File: src/rtl/dit_frame_loader_if.sv
// Sample stream and frame presentation bundle between a sample source, the
// frame loader and the 8-point FFT core that consumes whole frames.
interface dit_frame_loader_if #(
    parameter int DW = 3,
    parameter int CW = 8
);
    logic                 in_valid;
    logic                 in_ready;
    logic signed [DW-1:0] in_re;
    logic signed [DW-1:0] in_im;
    logic                 abort;
    logic                 frame_valid;
    logic                 frame_ready;
    logic signed [DW-1:0] xr0, xr1, xr2, xr3, xr4, xr5, xr6, xr7;
    logic signed [DW-1:0] xi0, xi1, xi2, xi3, xi4, xi5, xi6, xi7;
    logic [CW-1:0]        frame_cnt;
    logic [3:0]           fill_level;

    modport master (
        output in_valid, in_re, in_im, abort, frame_ready,
        input  in_ready, frame_valid, frame_cnt, fill_level,
        input  xr0, xr1, xr2, xr3, xr4, xr5, xr6, xr7,
        input  xi0, xi1, xi2, xi3, xi4, xi5, xi6, xi7
    );

    modport slave (
        input  in_valid, in_re, in_im, abort, frame_ready,
        output in_ready, frame_valid, frame_cnt, fill_level,
        output xr0, xr1, xr2, xr3, xr4, xr5, xr6, xr7,
        output xi0, xi1, xi2, xi3, xi4, xi5, xi6, xi7
    );
endinterface

File: src/rtl/dit_frame_loader.sv
// Double-buffered frame assembler: collects 8 complex samples in natural order
// into a load buffer and hands complete frames to a hold buffer for the FFT.
module dit_frame_loader #(
    parameter int DW = 3,
    parameter int CW = 8
) (
    input  logic              clk,
    input  logic              rst,
    dit_frame_loader_if.slave bus
);
    logic signed [DW-1:0] load_re_r [8];
    logic signed [DW-1:0] load_im_r [8];
    logic signed [DW-1:0] hold_re_r [8];
    logic signed [DW-1:0] hold_im_r [8];
    logic [2:0]           wr_cnt_r;
    logic                 load_full_r;
    logic                 frame_valid_r;
    logic [CW-1:0]        frame_cnt_r;

    logic xfer_cond_s;
    logic xfer_s;
    logic in_ready_s;
    logic accept_s;

    // Handshake decode; in_ready ignores abort so it never depends on it combinationally
    always_comb begin
        xfer_cond_s = load_full_r && (!frame_valid_r || bus.frame_ready);
        xfer_s      = xfer_cond_s && !bus.abort;
        if (rst) begin
            in_ready_s = !load_full_r || xfer_cond_s;
        end else begin
            in_ready_s = 1'b0;
        end
        accept_s = bus.in_valid && in_ready_s && !bus.abort;
    end

    // Load buffer: sample write pointer, full flag and slot storage
    always_ff @(posedge clk or negedge rst) begin
        if (!rst) begin
            wr_cnt_r    <= 3'd0;
            load_full_r <= 1'b0;
            for (int k = 0; k < 8; k++) begin
                load_re_r[k] <= {DW{1'b0}};
                load_im_r[k] <= {DW{1'b0}};
            end
        end else if (bus.abort) begin
            wr_cnt_r    <= 3'd0;
            load_full_r <= 1'b0;
        end else begin
            if (accept_s) begin
                load_re_r[wr_cnt_r] <= bus.in_re;
                load_im_r[wr_cnt_r] <= bus.in_im;
                wr_cnt_r            <= wr_cnt_r + 3'd1;
            end
            // A full load buffer always has wr_cnt at 0, so set and clear never collide
            if (accept_s && (wr_cnt_r == 3'd7)) begin
                load_full_r <= 1'b1;
            end else if (xfer_s) begin
                load_full_r <= 1'b0;
            end
        end
    end

    // Hold buffer: takes the pre-edge load contents on transfer, releases on consume
    always_ff @(posedge clk or negedge rst) begin
        if (!rst) begin
            frame_valid_r <= 1'b0;
            frame_cnt_r   <= {CW{1'b0}};
            for (int k = 0; k < 8; k++) begin
                hold_re_r[k] <= {DW{1'b0}};
                hold_im_r[k] <= {DW{1'b0}};
            end
        end else if (xfer_s) begin
            frame_valid_r <= 1'b1;
            frame_cnt_r   <= frame_cnt_r + {{(CW-1){1'b0}}, 1'b1};
            hold_re_r     <= load_re_r;
            hold_im_r     <= load_im_r;
        end else if (frame_valid_r && bus.frame_ready) begin
            frame_valid_r <= 1'b0;
        end
    end

    assign bus.in_ready    = in_ready_s;
    assign bus.frame_valid = frame_valid_r;
    assign bus.frame_cnt   = frame_cnt_r;
    assign bus.fill_level  = load_full_r ? 4'd8 : {1'b0, wr_cnt_r};

    assign bus.xr0 = hold_re_r[0];
    assign bus.xr1 = hold_re_r[1];
    assign bus.xr2 = hold_re_r[2];
    assign bus.xr3 = hold_re_r[3];
    assign bus.xr4 = hold_re_r[4];
    assign bus.xr5 = hold_re_r[5];
    assign bus.xr6 = hold_re_r[6];
    assign bus.xr7 = hold_re_r[7];
    assign bus.xi0 = hold_im_r[0];
    assign bus.xi1 = hold_im_r[1];
    assign bus.xi2 = hold_im_r[2];
    assign bus.xi3 = hold_im_r[3];
    assign bus.xi4 = hold_im_r[4];
    assign bus.xi5 = hold_im_r[5];
    assign bus.xi6 = hold_im_r[6];
    assign bus.xi7 = hold_im_r[7];
endmodule

File: src/flat_wrapper.sv
// flat-port wrapper written by rule: the top's interface ports become plain ports
module dit_frame_loader_flat 
#(
    parameter int DW = 3,
    parameter int CW = 8
)
  (clk, rst, bus_in_valid, bus_in_re, bus_in_im, bus_abort, bus_frame_ready, bus_in_ready, bus_frame_valid, bus_frame_cnt, bus_fill_level, bus_xr0, bus_xr1, bus_xr2, bus_xr3, bus_xr4, bus_xr5, bus_xr6, bus_xr7, bus_xi0, bus_xi1, bus_xi2, bus_xi3, bus_xi4, bus_xi5, bus_xi6, bus_xi7);
  dit_frame_loader_if #(.DW(DW), .CW(CW)) bus_i ();
  input  logic clk;
  input  logic rst;
  input wire logic [$bits(bus_i.in_valid)-1:0] bus_in_valid;
  input wire logic [$bits(bus_i.in_re)-1:0] bus_in_re;
  input wire logic [$bits(bus_i.in_im)-1:0] bus_in_im;
  input wire logic [$bits(bus_i.abort)-1:0] bus_abort;
  input wire logic [$bits(bus_i.frame_ready)-1:0] bus_frame_ready;
  output wire logic [$bits(bus_i.in_ready)-1:0] bus_in_ready;
  output wire logic [$bits(bus_i.frame_valid)-1:0] bus_frame_valid;
  output wire logic [$bits(bus_i.frame_cnt)-1:0] bus_frame_cnt;
  output wire logic [$bits(bus_i.fill_level)-1:0] bus_fill_level;
  output wire logic [$bits(bus_i.xr0)-1:0] bus_xr0;
  output wire logic [$bits(bus_i.xr1)-1:0] bus_xr1;
  output wire logic [$bits(bus_i.xr2)-1:0] bus_xr2;
  output wire logic [$bits(bus_i.xr3)-1:0] bus_xr3;
  output wire logic [$bits(bus_i.xr4)-1:0] bus_xr4;
  output wire logic [$bits(bus_i.xr5)-1:0] bus_xr5;
  output wire logic [$bits(bus_i.xr6)-1:0] bus_xr6;
  output wire logic [$bits(bus_i.xr7)-1:0] bus_xr7;
  output wire logic [$bits(bus_i.xi0)-1:0] bus_xi0;
  output wire logic [$bits(bus_i.xi1)-1:0] bus_xi1;
  output wire logic [$bits(bus_i.xi2)-1:0] bus_xi2;
  output wire logic [$bits(bus_i.xi3)-1:0] bus_xi3;
  output wire logic [$bits(bus_i.xi4)-1:0] bus_xi4;
  output wire logic [$bits(bus_i.xi5)-1:0] bus_xi5;
  output wire logic [$bits(bus_i.xi6)-1:0] bus_xi6;
  output wire logic [$bits(bus_i.xi7)-1:0] bus_xi7;
  assign bus_i.in_valid = bus_in_valid;
  assign bus_i.in_re = bus_in_re;
  assign bus_i.in_im = bus_in_im;
  assign bus_i.abort = bus_abort;
  assign bus_i.frame_ready = bus_frame_ready;
  assign bus_in_ready = bus_i.in_ready;
  assign bus_frame_valid = bus_i.frame_valid;
  assign bus_frame_cnt = bus_i.frame_cnt;
  assign bus_fill_level = bus_i.fill_level;
  assign bus_xr0 = bus_i.xr0;
  assign bus_xr1 = bus_i.xr1;
  assign bus_xr2 = bus_i.xr2;
  assign bus_xr3 = bus_i.xr3;
  assign bus_xr4 = bus_i.xr4;
  assign bus_xr5 = bus_i.xr5;
  assign bus_xr6 = bus_i.xr6;
  assign bus_xr7 = bus_i.xr7;
  assign bus_xi0 = bus_i.xi0;
  assign bus_xi1 = bus_i.xi1;
  assign bus_xi2 = bus_i.xi2;
  assign bus_xi3 = bus_i.xi3;
  assign bus_xi4 = bus_i.xi4;
  assign bus_xi5 = bus_i.xi5;
  assign bus_xi6 = bus_i.xi6;
  assign bus_xi7 = bus_i.xi7;
  dit_frame_loader #(.DW(DW), .CW(CW)) u_core (.clk(clk), .rst(rst), .bus(bus_i));
endmodule
File: config.mk
export PLATFORM = ihp-sg13g2
export DESIGN_NAME = dit_frame_loader_flat
export DESIGN_NICKNAME = d
export VERILOG_FILES = /design/src/rtl/dit_frame_loader_if.sv /design/src/rtl/dit_frame_loader.sv /design/src/flat_wrapper.sv
export SDC_FILE = /design/constraint.sdc
export NUM_CORES = 1
export LEC_CHECK = 0
export CAP_MARGIN = 10
export CORE_MARGIN = 24
export CORE_UTILIZATION = 55
export DETAILED_ROUTE_END_ITERATION = 10
export DONT_BUFFER_PORTS = 1
export PLACE_DENSITY = 0.83
export SYNTH_ARGS = -nofsm -noshare
export SYNTH_HDL_FRONTEND = slang
export SYNTH_SLANG_ARGS = --single-unit
export TNS_END_PERCENT = 50
File: constraint.sdc
create_clock -name clk -period 1.1 [get_ports clk]
set_clock_uncertainty 0.05 [all_clocks]
set_input_delay 0.055 -clock clk [delete_from_list [all_inputs] [get_ports clk]]
set_output_delay 0.055 -clock clk [all_outputs]
set_load 0.01 [all_outputs]
* Yosys cells after proc, flatten, opt, wreduce, memory -nomap -nowiden
Cells that the tools add are included.
Word-level totals: flip-flop bits (word level) 109, input port bits 11, output and inout port bits 62, logic and storage cells 72
Cells by class: $add $sub $neg 2, order comparisons 2, equality and inequality tests 1, muxes and demuxes 13, bitwise logic cells 2, reduce and logical (&&, ||, !) cells 16
Operators with widths (number):
- $bwmux W24 | 2
- $demux W3 S3 | 1
- $mux W3 | 3
- $add A8 B1 Y8 const B | 1
- $logic_and A1 B1 Y1 | 7
- $mux W1 | 6
- $ge A4 B4 Y1 const B | 1
- $lt A4 B1 Y1 const B | 1
- $mux W4 | 1
- $not A3 Y4 | 1
- $reduce_bool A2 Y1 | 2
- $add A3 B1 Y3 const B | 1
- $eq A3 B3 Y1 const B | 1
- $logic_not A1 Y1 | 3
- $reduce_bool A3 Y1 | 1
- $logic_or A1 B1 Y1 | 2
- $reduce_and A2 Y1 | 1
- $not A1 Y1 | 1

* Logic depth before layout (Yosys ltp)
Gate-level depths: netlist (run 1).
depth after elaboration 10, gate-level depth with buffers 6, depth with buffers taken out 3

* Worst setup path before layout (run 1)
No wires, ideal clock.
path kind register to register, start register u_core.load_full_r, end register u_core.load_im_r[12] (netlist bit), library setup time 122 ps, data arrival time 796 ps, data required time 928 ps, slack 132 ps, stages on the path, launching flop included 7, path buffers 3, clock period less this slack 968 ps, path through dfrbpq_1 -> nand3b_1 -> buf_2 -> buf_8 -> nand4_1 -> buf_2 -> mux2_1
On the way: word-level cells in the longest chain between the ends 6, elaborated cells on any way between the ends 7, those cells by class 1 x mux; 6 x reduce/logical
RTL lines:
- start, declared | RTL line dit_frame_loader.sv:16 | logic load_full_r;
- start signal, assigned | RTL line dit_frame_loader.sv:41 | load_full_r <= 1'b0;
- start signal, assigned | RTL line dit_frame_loader.sv:48 | load_full_r <= 1'b0;
- start signal, assigned | RTL line dit_frame_loader.sv:57 | load_full_r <= 1'b1;
- $logic_not A1 Y1 or $logic_and A1 B1 Y1 (tied branches) | RTL line dit_frame_loader.sv:30, dit_frame_loader.sv:27
- $logic_or A1 B1 Y1 (*) | RTL line dit_frame_loader.sv:30 | in_ready_s = !load_full_r || xfer_cond_s;
- $mux W1 (*) | RTL line dit_frame_loader.sv:29 | if (rst) begin
- $logic_and A1 B1 Y1 (*) (2 in series) | RTL line dit_frame_loader.sv:34 | accept_s = bus.in_valid && in_ready_s && !bus.abort;
- $reduce_and A2 Y1 (no source line) (*)
- end signal, assigned by index | RTL line dit_frame_loader.sv:44 | load_im_r[k] <= {DW{1'b0}};
- end signal, assigned by index | RTL line dit_frame_loader.sv:52 | load_im_r[wr_cnt_r] <= bus.in_im;
- end, declared | RTL line dit_frame_loader.sv:12 | logic signed [DW-1:0] load_im_r [8];
Every way passes the cells marked *; elsewhere a longest branch is shown, timed or not. A chain may end at the register's enable or synchronous reset.

* Worst setup path after layout (run 1)
start register u_core.load_full_r, end output bus_in_ready
On the way: word-level cells in the longest chain between the ends 3, elaborated cells on any way between the ends 4, those cells by class 1 x mux; 3 x reduce/logical
RTL lines:
- $logic_not A1 Y1 or $logic_and A1 B1 Y1 (tied branches) | RTL line dit_frame_loader.sv:30, dit_frame_loader.sv:27
- $logic_or A1 B1 Y1 (*) | RTL line dit_frame_loader.sv:30
- $mux W1 (*) | RTL line dit_frame_loader.sv:29
- end, declared | RTL line flat_wrapper.sv:16 | output wire logic [$bits(bus_i.in_ready)-1:0] bus_in_ready;
Marks and branches as above.

==> results.yml, run 1 <==
synthesis:
  ys_types: 24
  synth_seq_cells: 109
  syn_area_mm2: 0.00787
  syn_avg_cell_area_um2: 28.2
  yosysTopAreaCellShare_pct: 67.8
  synthTopCellsByCount: "dfrbpq_1 (109), mux2_1 (98), buf_2 (11)"
  yosysWarnings: 1
  synth_seq_area_share_pct: 67.8
  netlist_top_cells_area: "dfrbpq_1 (68%), mux2_1 (23%), nand4_1 (1.4%)"
  yosys.area.top_type: "dfrbpq_1"
  syn_nets: 290
  synth_most_common_cell: "dfrbpq_1"
  synthFlopType: "dfrbpq_1"
  syn_inst: 279
sta:
  hold_viol: 109
  fin_crit_ns: 1.07
  rsz0062_at_grt: "true"
  period_share_pct: 97.7
  hold_ws_ns: -0.227
  fmax_mhz: 931
  drv_fanout: 1
  setup_viol_count_final: 0
  slew_headroom_pct: 88.4
  slew_violations: 0
  worst_slew_pin_slew_ns: 0.290
power_and_ir_drop:
  p_sw_mw: 0.966
  comb_power_share_pct: 1.9
  intPower_mw: 6.73
  power.leakage_nw: 395
  seqPwrFrac_pct: 72.5
  p_per_area_mw_per_mm2: 881
  totalPowerFinal_mw: 7.70
  p_clk_share_pct: 25.6
  peakVddDrop_uv: 9420
  switching_share_pct: 12.5
die:
  fp.dieArea_mm2: 0.0281
  die_y_um: 168
  ioPinCount: 73
  die_w_um: 168
  coreArea_mm2: 0.0140
  start_util_pct: 56.2
  rows: 31
  taps: 0
finish:
  multi_input_area_mm2: 0.00235
  synthToLayoutAreaGrowth_pct: 11.0
  drive_above_1_share_pct: 15.0
  fin_cells: 340
  fin_area_mm2: 0.00874
  layout.nets: 350
  final_util_pct: 62.4
  fillers: 620
  antennaDiodeCount: 0
  ff_latch_area_mm2: 0.00535
drt:
  wl_per_cell_um: 36.7
  drcViolationCount: 0
  vias: 2316
  dr.first_iter.drc_count: 139
  via_per_inst: 6.81
  dr.pass1.iters: 4
  ant_nets: 0
  wirelength_mm: 12.5
worst_setup_path:
  cp.required_ns: 1.00
  cp-start-kind: "register"
  rrSetupSlack_ns: 0.03
  reg2regPathDepth: 6
  endpoint_kind: "output pin"
  path_class: "reg2out"
  r2r-end: "u_core.load_im_r[8]"
  reg2reg_from: "u_core.load_full_r"
  critPathMaxFanout: 4
  arrival_ns: 0.97
global_route:
  busiest_layer: "Metal2"
  grt_pass1_wl_mm: 18.8
  grt_use_total_pct: 6.13
  grtUsagemetal4_pct: 0.0317
  grt_start_max_net_pins: 112
  grt_antenna_before_repair: 0
  grtUsagemetal2_pct: 14.8
  grt_overflow_total: 0
  grtUsagemetal3_pct: 10.2
  grt_pass1_vias: 2488
clock_network:
  cts-buffers-inserted: 17
  clk_pin_slew_ns: 0.04
  clock-root-buffer: "buf_4"
  cts_buffer_depth: 2
  clk_latency_ns: 0.34
  cts_tree: "done"
  cts_sinks: 109
  htreeDepth: 4
run_status:
  violations: "negative hold slack, max-fanout violations"
  status: "finished, violations left"
placed_design:
  dpl.hpwl_mm: 8.84
  placed_cell_area_mm2: 0.00797
  io_buffers: 0
  place_inst: 297
  gp_congestion: 0.513
min_path:
  hold_path_class: "in2async"
run:
  drv_cap: 0
==> layer usage <==
metal / routed length [um] / share of wire [%] / vias up
Metal1: - / - / 1199
Metal2: 6330 / 51 / 1077
Metal3: 5880 / 47 / 38
Metal4: 258 / 2.1 / 2
Metal5: 8 / 0.064 / -
==> power groups by stage <==
stage	clock [mW]	sequential [mW]	combinational [mW]
finish	1.97	5.58	0.148
detailed placement	0	5.64	0.108
global route	2.17	5.59	0.162
CTS	2.02	5.58	0.143
floorplan	0	5.62	0.0959
global placement	0	5.64	0.103
==> worst max path at each step <==
| stage | cells after the start | to | startpoint |
|---|---|---|---|
| 2_1_floorplan | 6 | u_core.load_im_r[12] | u_core.load_full_r |
| 3_3_place_gp | 4 | u_core.load_im_r[20] | u_core.wr_cnt_r[2] |
| 3_5_place_dp | 3 | u_core.load_re_r[18] | u_core.wr_cnt_r[0] |
| 4_1_cts | 7 | u_core.load_re_r[5] | u_core.load_full_r |
| 5_1_grt | 4 | bus_in_ready | u_core.load_full_r |
| 6_report | 4 | bus_in_ready | u_core.load_full_r |
==> repair_timing <==
item / 4_1_cts / 5_1_grt
hold buffers: 7 / 1
pin swaps: 2 / 3
endpoints found under the setup margin: 23 / 46
endpoints found under the hold margin: 169 / 117
setup buffers: 7 / 10
resized for setup: 12 / 12
==> critical path, stage by stage, from the launching register on <==
cell	delay (ns)
dfrbpq_2	0.19
nand3b_1	0.14
buf_2	0.13
buf_8	0.08
and2_2	0.09
==> stage by stage <==
stage                     worst slack (ns)  TNS, ns
after floorplan                      0.132        0
after global placement              -0.160    -1.62
after detailed placement            -0.171    -1.94
after CTS                          -0.0391   -0.371
after global routing               -0.0704   -0.729
final                               0.0255        0
==> cell usage in the layout, fill, tap and decap left out <==
master,n
buf_4,14
nor4_2,1
nor2b_1,6
buf_1,26
inv_1,5
nand2_1,2
o21ai_1,1
dfrbpq_1,105
a21o_1,1
nor3_1,1
nand2b_1,2
mux2_1,98
nand3b_1,1
nand4_1,10
buf_8,17
nand2_2,1
and2_1,3
xnor2_1,5
nor2_2,1
nor2_1,3
buf_2,10
and2_2,1
xor2_1,3
nor2b_2,2
nand3_1,6
dfrbpq_2,4
a21oi_1,1
dlygate4sd3_1,8
nor4_1,2
==> layout make-up <==
cell class,instances,share of cell area (%)
clock buffer,17,4.49
multi-input combinational,151,26.9
timing repair buffer,58,7.12
clock inverter,3,0.187
sequential,109,61.2
inverter,2,0.125
==> state kept, by name (all words and copies together) (netlist names) <==
register and flops:
u_core.bus.xr0 3, u_core.bus.xi2 3, u_core.bus.xr6 3, u_core.bus.xr4 3
u_core.bus.xi1 3, u_core.bus.xi6 3, u_core.load_full_r 1, u_core.load_im_r 24
u_core.bus.xi7 3, u_core.bus.xr5 3, u_core.bus.xi0 3, u_core.bus.xr7 3
u_core.wr_cnt_r 3, u_core.bus.xi3 3, u_core.bus.frame_valid 1, u_core.bus.xi4 3
u_core.bus.frame_cnt 8, u_core.load_re_r 24, u_core.bus.xi5 3, u_core.bus.xr2 3
u_core.bus.xr3 3, u_core.bus.xr1 3
==> kinds of logic (layout without fill, tap and decap cells) <==
logic type	Yosys count	after routing	share of synthesized area [%]
AOI/OAI and AO/OA	3	3	0.392
xor gates and xnor gates	8	8	1.47
buffers and inverters	19	80	2.56
DFF	109	109	67.8
muxes	98	98	22.6
and+or+nand+nor	42	42	5.16
Note: power is estimated with default switching activity, not from simulation.
==> run 2, diff against run 1 <==
--- a/config.mk
+++ b/config.mk
@@ -6,11 +6,14 @@
 export NUM_CORES = 1
 export LEC_CHECK = 0
 export CAP_MARGIN = 10
+export CORE_ASPECT_RATIO = 1.2
 export CORE_MARGIN = 24
 export CORE_UTILIZATION = 55
 export DETAILED_ROUTE_END_ITERATION = 10
 export DONT_BUFFER_PORTS = 1
+export MAX_ROUTING_LAYER = Metal4
 export PLACE_DENSITY = 0.83
+export SKIP_LAST_GASP = 1
 export SYNTH_ARGS = -nofsm -noshare
 export SYNTH_HDL_FRONTEND = slang
 export SYNTH_SLANG_ARGS = --single-unit
==> run 2 against run 1 <==
  * The run ends with negative hold slack, max-fanout violations, negative setup slack unresolved
  * Utilization fell by 0.15 points
  * Fmax fell by 4.8%
  * Sequential cell count did not move
  * Register-to-register slack got worse by 0.05 ns
  * Die area rose by 0.17%
  * Critical path type is now reg2reg
==> results.yml, run 2 (synthesis gave the netlist of run 1 again) <==
worst_setup_path:
  cp_cell_sequence: "nand3b_1 -> buf_2 -> buf_8 -> nand4_1 -> buf_4 -> mux2_1"
  worst_path_largest_cell_delay_ns: 0.19
  crit_path_top_delay_cell: "dfrbpq_2"
  critPathMaxFanout: 6
  cp-start-kind: "register"
  endpoint_kind: "register"
  reg2regPathDepth: 6
  cp.required_ns: 1.27
  arrival_ns: 1.30
  path_class: "reg2reg"
placed_design:
  dpl.hpwl_mm: 8.84
  placed_cell_area_mm2: 0.00795
  place_ws_ns: -0.302
  io_buffers: 0
  place_inst: 292
  gp_congestion: 0.665
min_path:
  hold_path_class: "in2async"
finish:
  synthToLayoutAreaGrowth_pct: 10.7
  antennaDiodeCount: 0
  final_common_cell: "dfrbpq_1"
  drive_above_1_share_pct: 13.1
  final_util_pct: 62.2
  layout.nets: 347
  fin_cells: 337
  final_cell_mix: "dfrbpq_1 (108), mux2_1 (98), buf_1 (25)"
  fin_area_mm2: 0.00871
die:
  taps: 0
  ioPinCount: 73
  die_w_um: 157
  rows: 34
  start_util_pct: 56.2
  fp.dieArea_mm2: 0.0282
  coreArea_mm2: 0.0140
  die_y_um: 179
global_route:
  grt_use_total_pct: 8.61
  grt_antenna_before_repair: 0
  grt_pass1_vias: 2490
  grt_pass1_wl_mm: 18.8
  grt_start_max_net_pins: 112
  grt_overflow_total: 0
clock_network:
  cts_sinks: 109
  clock-root-buffer: "buf_4"
  cts-buffers-inserted: 17
  clk_pin_slew_ns: 0.04
  clk_latency_ns: 0.33
  htreeDepth: 4
  cts_buffer_depth: 2
  cts_tree: "done"
  holdBufCountCts: 8
run_status:
  violations: "negative hold slack, max-fanout violations, negative setup slack"
  status: "finished, violations left"
drt:
  dr.first_iter.drc_count: 104
  vias: 2325
  wl_per_cell_um: 36.8
  drcViolationCount: 0
  dr.pass1.iters: 4
  ant_nets: 0
  wirelength_mm: 12.4
  via_per_inst: 6.90
run:
  drv_cap: 0
sta:
  hold_ws_ns: -0.223
  worst_slew_pin_slew_ns: 0.252
  slew_headroom_pct: 89.9
  fin_tns_setup_ns: -0.433
  layout_setup_ws_ns: -0.0281
  slew_violations: 0
  rsz0062_at_grt: "true"
  drv_fanout: 1
  period_share_pct: 103
  setup_viol_count_final: 30
  fin_crit_ns: 1.13
  hold_viol: 109
  fmax_mhz: 886
power_and_ir_drop:
  peakVddDrop_uv: 5560
  p_per_area_mw_per_mm2: 885
  power.leakage_nw: 399
  totalPowerFinal_mw: 7.72
run 2: changes by cell type in the layout (fill, tap and decap cells not counted), sizes merged:
cell,change
buf,-3
run 2: final cells by class:
class,count,area (um^2)
inverters,2,10.9
repair buffers,55,621
clock buffers,17,392
flip-flops and latches,109,5340
fillers,608,5290
clock inverters,3,16.3
multi-input cells,151,2330
run 2: routing by layer:
metal | global-route usage (%) | up-vias | part of all wire, % | wire length (um)
Metal5 | - | - | 0 | 0
Metal4 | 0 | 0 | 1.4 | 175
Metal2 | 15.6 | 1099 | 55 | 6780
Metal1 | - | 1193 | - | -
Metal3 | 9.90 | 33 | 44 | 5440
run 2: repair_timing:
item                                    CTS  global route
gates resized for setup                   2            10
pin swaps                                 7             4
endpoints found under the setup margin   73            79
setup buffers                            11             6
hold endpoints to repair                171           109
run 2: worst max-delay path, delay by kind of cell (launching register included):
| family | cells | cell delay (ns) |
|---|---|---|
| buffers and inverters | 3 | 0.36 |
| flip-flops | 1 | 0.19 |
| AND/OR/NAND/NOR | 2 | 0.24 |
| multiplexers | 1 | 0.17 |
run 2: final timing paths:
kind                                            from                   end  slack (ns)
worst min register to register  u_core.load_re_r[12]  u_core.load_re_r[12]        0.27
max in group asynchronous                        rst  u_core.load_re_r[13]        1.13
worst max-delay path              u_core.load_full_r  u_core.load_im_r[16]       -0.03
worst min-delay path                             rst     u_core.bus.xi0[0]       -0.22
worst max register to register    u_core.load_full_r  u_core.load_im_r[16]       -0.03
min in group clk                        bus_in_valid  u_core.load_im_r[18]        0.05
run 2: where the power goes:
group	total, mW	switching [mW]	internal [mW]
combinational	0.154	0.0575	0.0966
clock	1.98	0.874	1.11
sequential	5.58	0.0511	5.53
==> run 3, diff against run 2 <==
--- a/config.mk
+++ b/config.mk
@@ -5,6 +5,7 @@
 export SDC_FILE = /design/constraint.sdc
 export NUM_CORES = 1
 export LEC_CHECK = 0
+export ABC_AREA = 1
 export CAP_MARGIN = 10
 export CORE_ASPECT_RATIO = 1.2
 export CORE_MARGIN = 24
==> run 3 against run 2 <==
  * The run still ends with negative hold slack, max-fanout violations, negative setup slack unresolved
  * Total power is 2.1% higher
  * Count of clock-buffer cells in the layout is 12 higher
  * Routed wire length is 13% higher
  * Critical path type unchanged
  * Highest routed layer unchanged
==> results.yml, run 3 <==
run_status:
  status: "finished, violations left"
  violations: "negative hold slack, max-fanout violations, negative setup slack"
global_route:
  grt_overflow_total: 0
  grt_use_total_pct: 9.29
  grt_pass1_wl_mm: 20.7
  grt_pass1_vias: 2836
  grt_antenna_before_repair: 0
  grt_start_max_net_pins: 112
power_and_ir_drop:
  p_per_area_mw_per_mm2: 856
  peakVddDrop_uv: 6790
  totalPowerFinal_mw: 7.87
  power.leakage_nw: 369
sta:
  worst_slew_pin_slew_ns: 0.292
  fmax_mhz: 892
  fin_crit_ns: 1.12
  period_share_pct: 102
  hold_viol: 109
  hold_ws_ns: -0.226
  slew_headroom_pct: 88.3
  drv_fanout: 1
  slew_violations: 0
  layout_setup_ws_ns: -0.0216
  rsz0062_at_grt: "true"
  setup_viol_count_final: 4
worst_setup_path:
  path_class: "reg2reg"
  r2r-end: "u_core.load_re_r[4]"
  cp-start-kind: "register"
  reg2reg_from: "u_core.bus.frame_valid"
  rrSetupSlack_ns: -0.02
  critPathMaxFanout: 5
  arrival_ns: 1.28
  reg2regPathDepth: 7
  cp.required_ns: 1.26
  endpoint_kind: "register"
finish:
  final_cell_mix: "dfrbpq_1 (107), nand2_1 (53), mux2_1 (48)"
  layout.nets: 442
  antennaDiodeCount: 0
  drive_above_1_share_pct: 18.7
  fin_area_mm2: 0.00920
  synthToLayoutAreaGrowth_pct: 16.6
  final_common_cell: "dfrbpq_1"
  fin_cells: 444
clock_network:
  holdBufCountCts: 11
  cts-buffers-inserted: 17
  clk_pin_slew_ns: 0.04
  clk_latency_ns: 0.34
  htreeDepth: 4
  cts_tree: "done"
  clock-root-buffer: "buf_4"
  cts_buffer_depth: 2
  cts_sinks: 109
synthesis:
  syn_avg_cell_area_um2: 21.9
  ys_types: 19
  synth_most_common_cell: "dfrbpq_1"
  syn_inst: 361
  yosysTopAreaCellShare_pct: 67.7
  synth_seq_area_share_pct: 67.7
  syn_area_mm2: 0.00789
  yosysWarnings: 1
  synth_mux_area_share_pct: 11.0
  synth_xor_area_share_pct: 0.920
  synth_seq_cells: 109
  synthFlopType: "dfrbpq_1"
  synth_compound_area_share_pct: 4.37
  syn_nets: 372
  netlist_top_cells_area: "dfrbpq_1 (68%), mux2_1 (11%), nand2_1 (7.3%)"
  synthTopCellsByCount: "dfrbpq_1 (109), nand2_1 (79), mux2_1 (48)"
  synthSimpleGateAreaFrac_pct: 12.9
  synth_comb_area_leader: "simple AND/OR/NAND/NOR gates"
  yosys.area.top_type: "dfrbpq_1"
run:
  drv_cap: 0
drt:
  wirelength_mm: 14.0
  drcViolationCount: 0
  via_per_inst: 6.52
  dr.pass1.iters: 4
  ant_nets: 0
  wl_per_cell_um: 31.6
  dr.first_iter.drc_count: 184
  vias: 2894
die:
  start_util_pct: 56.3
  fp.dieArea_mm2: 0.0282
  taps: 0
  die_w_um: 157
  ioPinCount: 73
  die_y_um: 179
  rows: 34
  coreArea_mm2: 0.0140
placed_design:
  dpl.hpwl_mm: 9.78
  placed_cell_area_mm2: 0.00815
  gp_congestion: 0.622
  io_buffers: 0
  place_ws_ns: -0.157
  place_inst: 386
min_path:
  hold_path_class: "in2async"
-- run 3: cell type report --
cell class | count | area, um^2
inverters | 18 | 99.8
multi-input cells | 221 | 2430
fillers | 617 | 4810
clock buffers | 29 | 479
flip-flops and latches | 109 | 5340
clock inverters | 3 | 16.3
repair buffers | 64 | 831
-- run 3: through the flow --
step	utilization, %	setup TNS, ns
2_1_floorplan	-	-0.0331
3_3_place_gp	58.2	-2.99
3_5_place_dp	58.2	-6.06
4_1_cts	63.5	-0.0596
5_1_grt	65.7	-2.90
6_report	65.7	-0.0443
-- run 3: worst max-delay path by stage --
stage | from | to | cells after the start | slack [ns]
floorplan | u_core.load_full_r | u_core.load_im_r[12] | 6 | -0.004
global placement | u_core.load_full_r | u_core.bus.xi7[2] | 5 | -0.09
detailed placement | u_core.load_full_r | u_core.load_im_r[22] | 6 | -0.16
CTS | u_core.load_full_r | u_core.load_re_r[14] | 7 | -0.02
global route | u_core.bus.frame_valid | u_core.load_re_r[3] | 7 | -0.11
finish | u_core.bus.frame_valid | u_core.load_re_r[4] | 7 | -0.02
-- run 3: report_power, final --
| group | switching (mW) | internal (mW) |
|---|---|---|
| clock network | 0.926 | 1.23 |
| registers | 0.0536 | 5.51 |
| logic | 0.0854 | 0.0716 |
| total | 1.06 | 6.81 |
-- run 3: worst max-delay path: stages, from the launching register on --
cell and delay, ns:
dfrbpq_2 0.21, nand3_1 0.06, nand3_1 0.08, buf_4 0.10
nor2_2 0.14, nand2b_1 0.14, buf_2 0.12, o21ai_1 0.09
-- run 3: layer usage --
metal   track usage, %  routed length (um)  part of all wire [%]
Metal2            17.5                7770                    55
Metal3            10.0                5760                    41
Metal4           0.180                 511                   3.6
Metal5               -                   0                     0
-- run 3: kinds of logic after synthesis --
kind of cell / count (synthesis)
flops: 109
buf+inv: 31
simple gates: 130
mux: 48
compound gates: 38
xor+xnor: 5
-- run 3: repair_timing --
| item | CTS | global route |
|---|---|---|
| endpoints found under the hold margin | 162 | 109 |
| pin swaps | 2 | 14 |
| setup buffers | 3 | 12 |
| endpoints found under the setup margin | 83 | 85 |
| resized for setup | 9 | 44 |
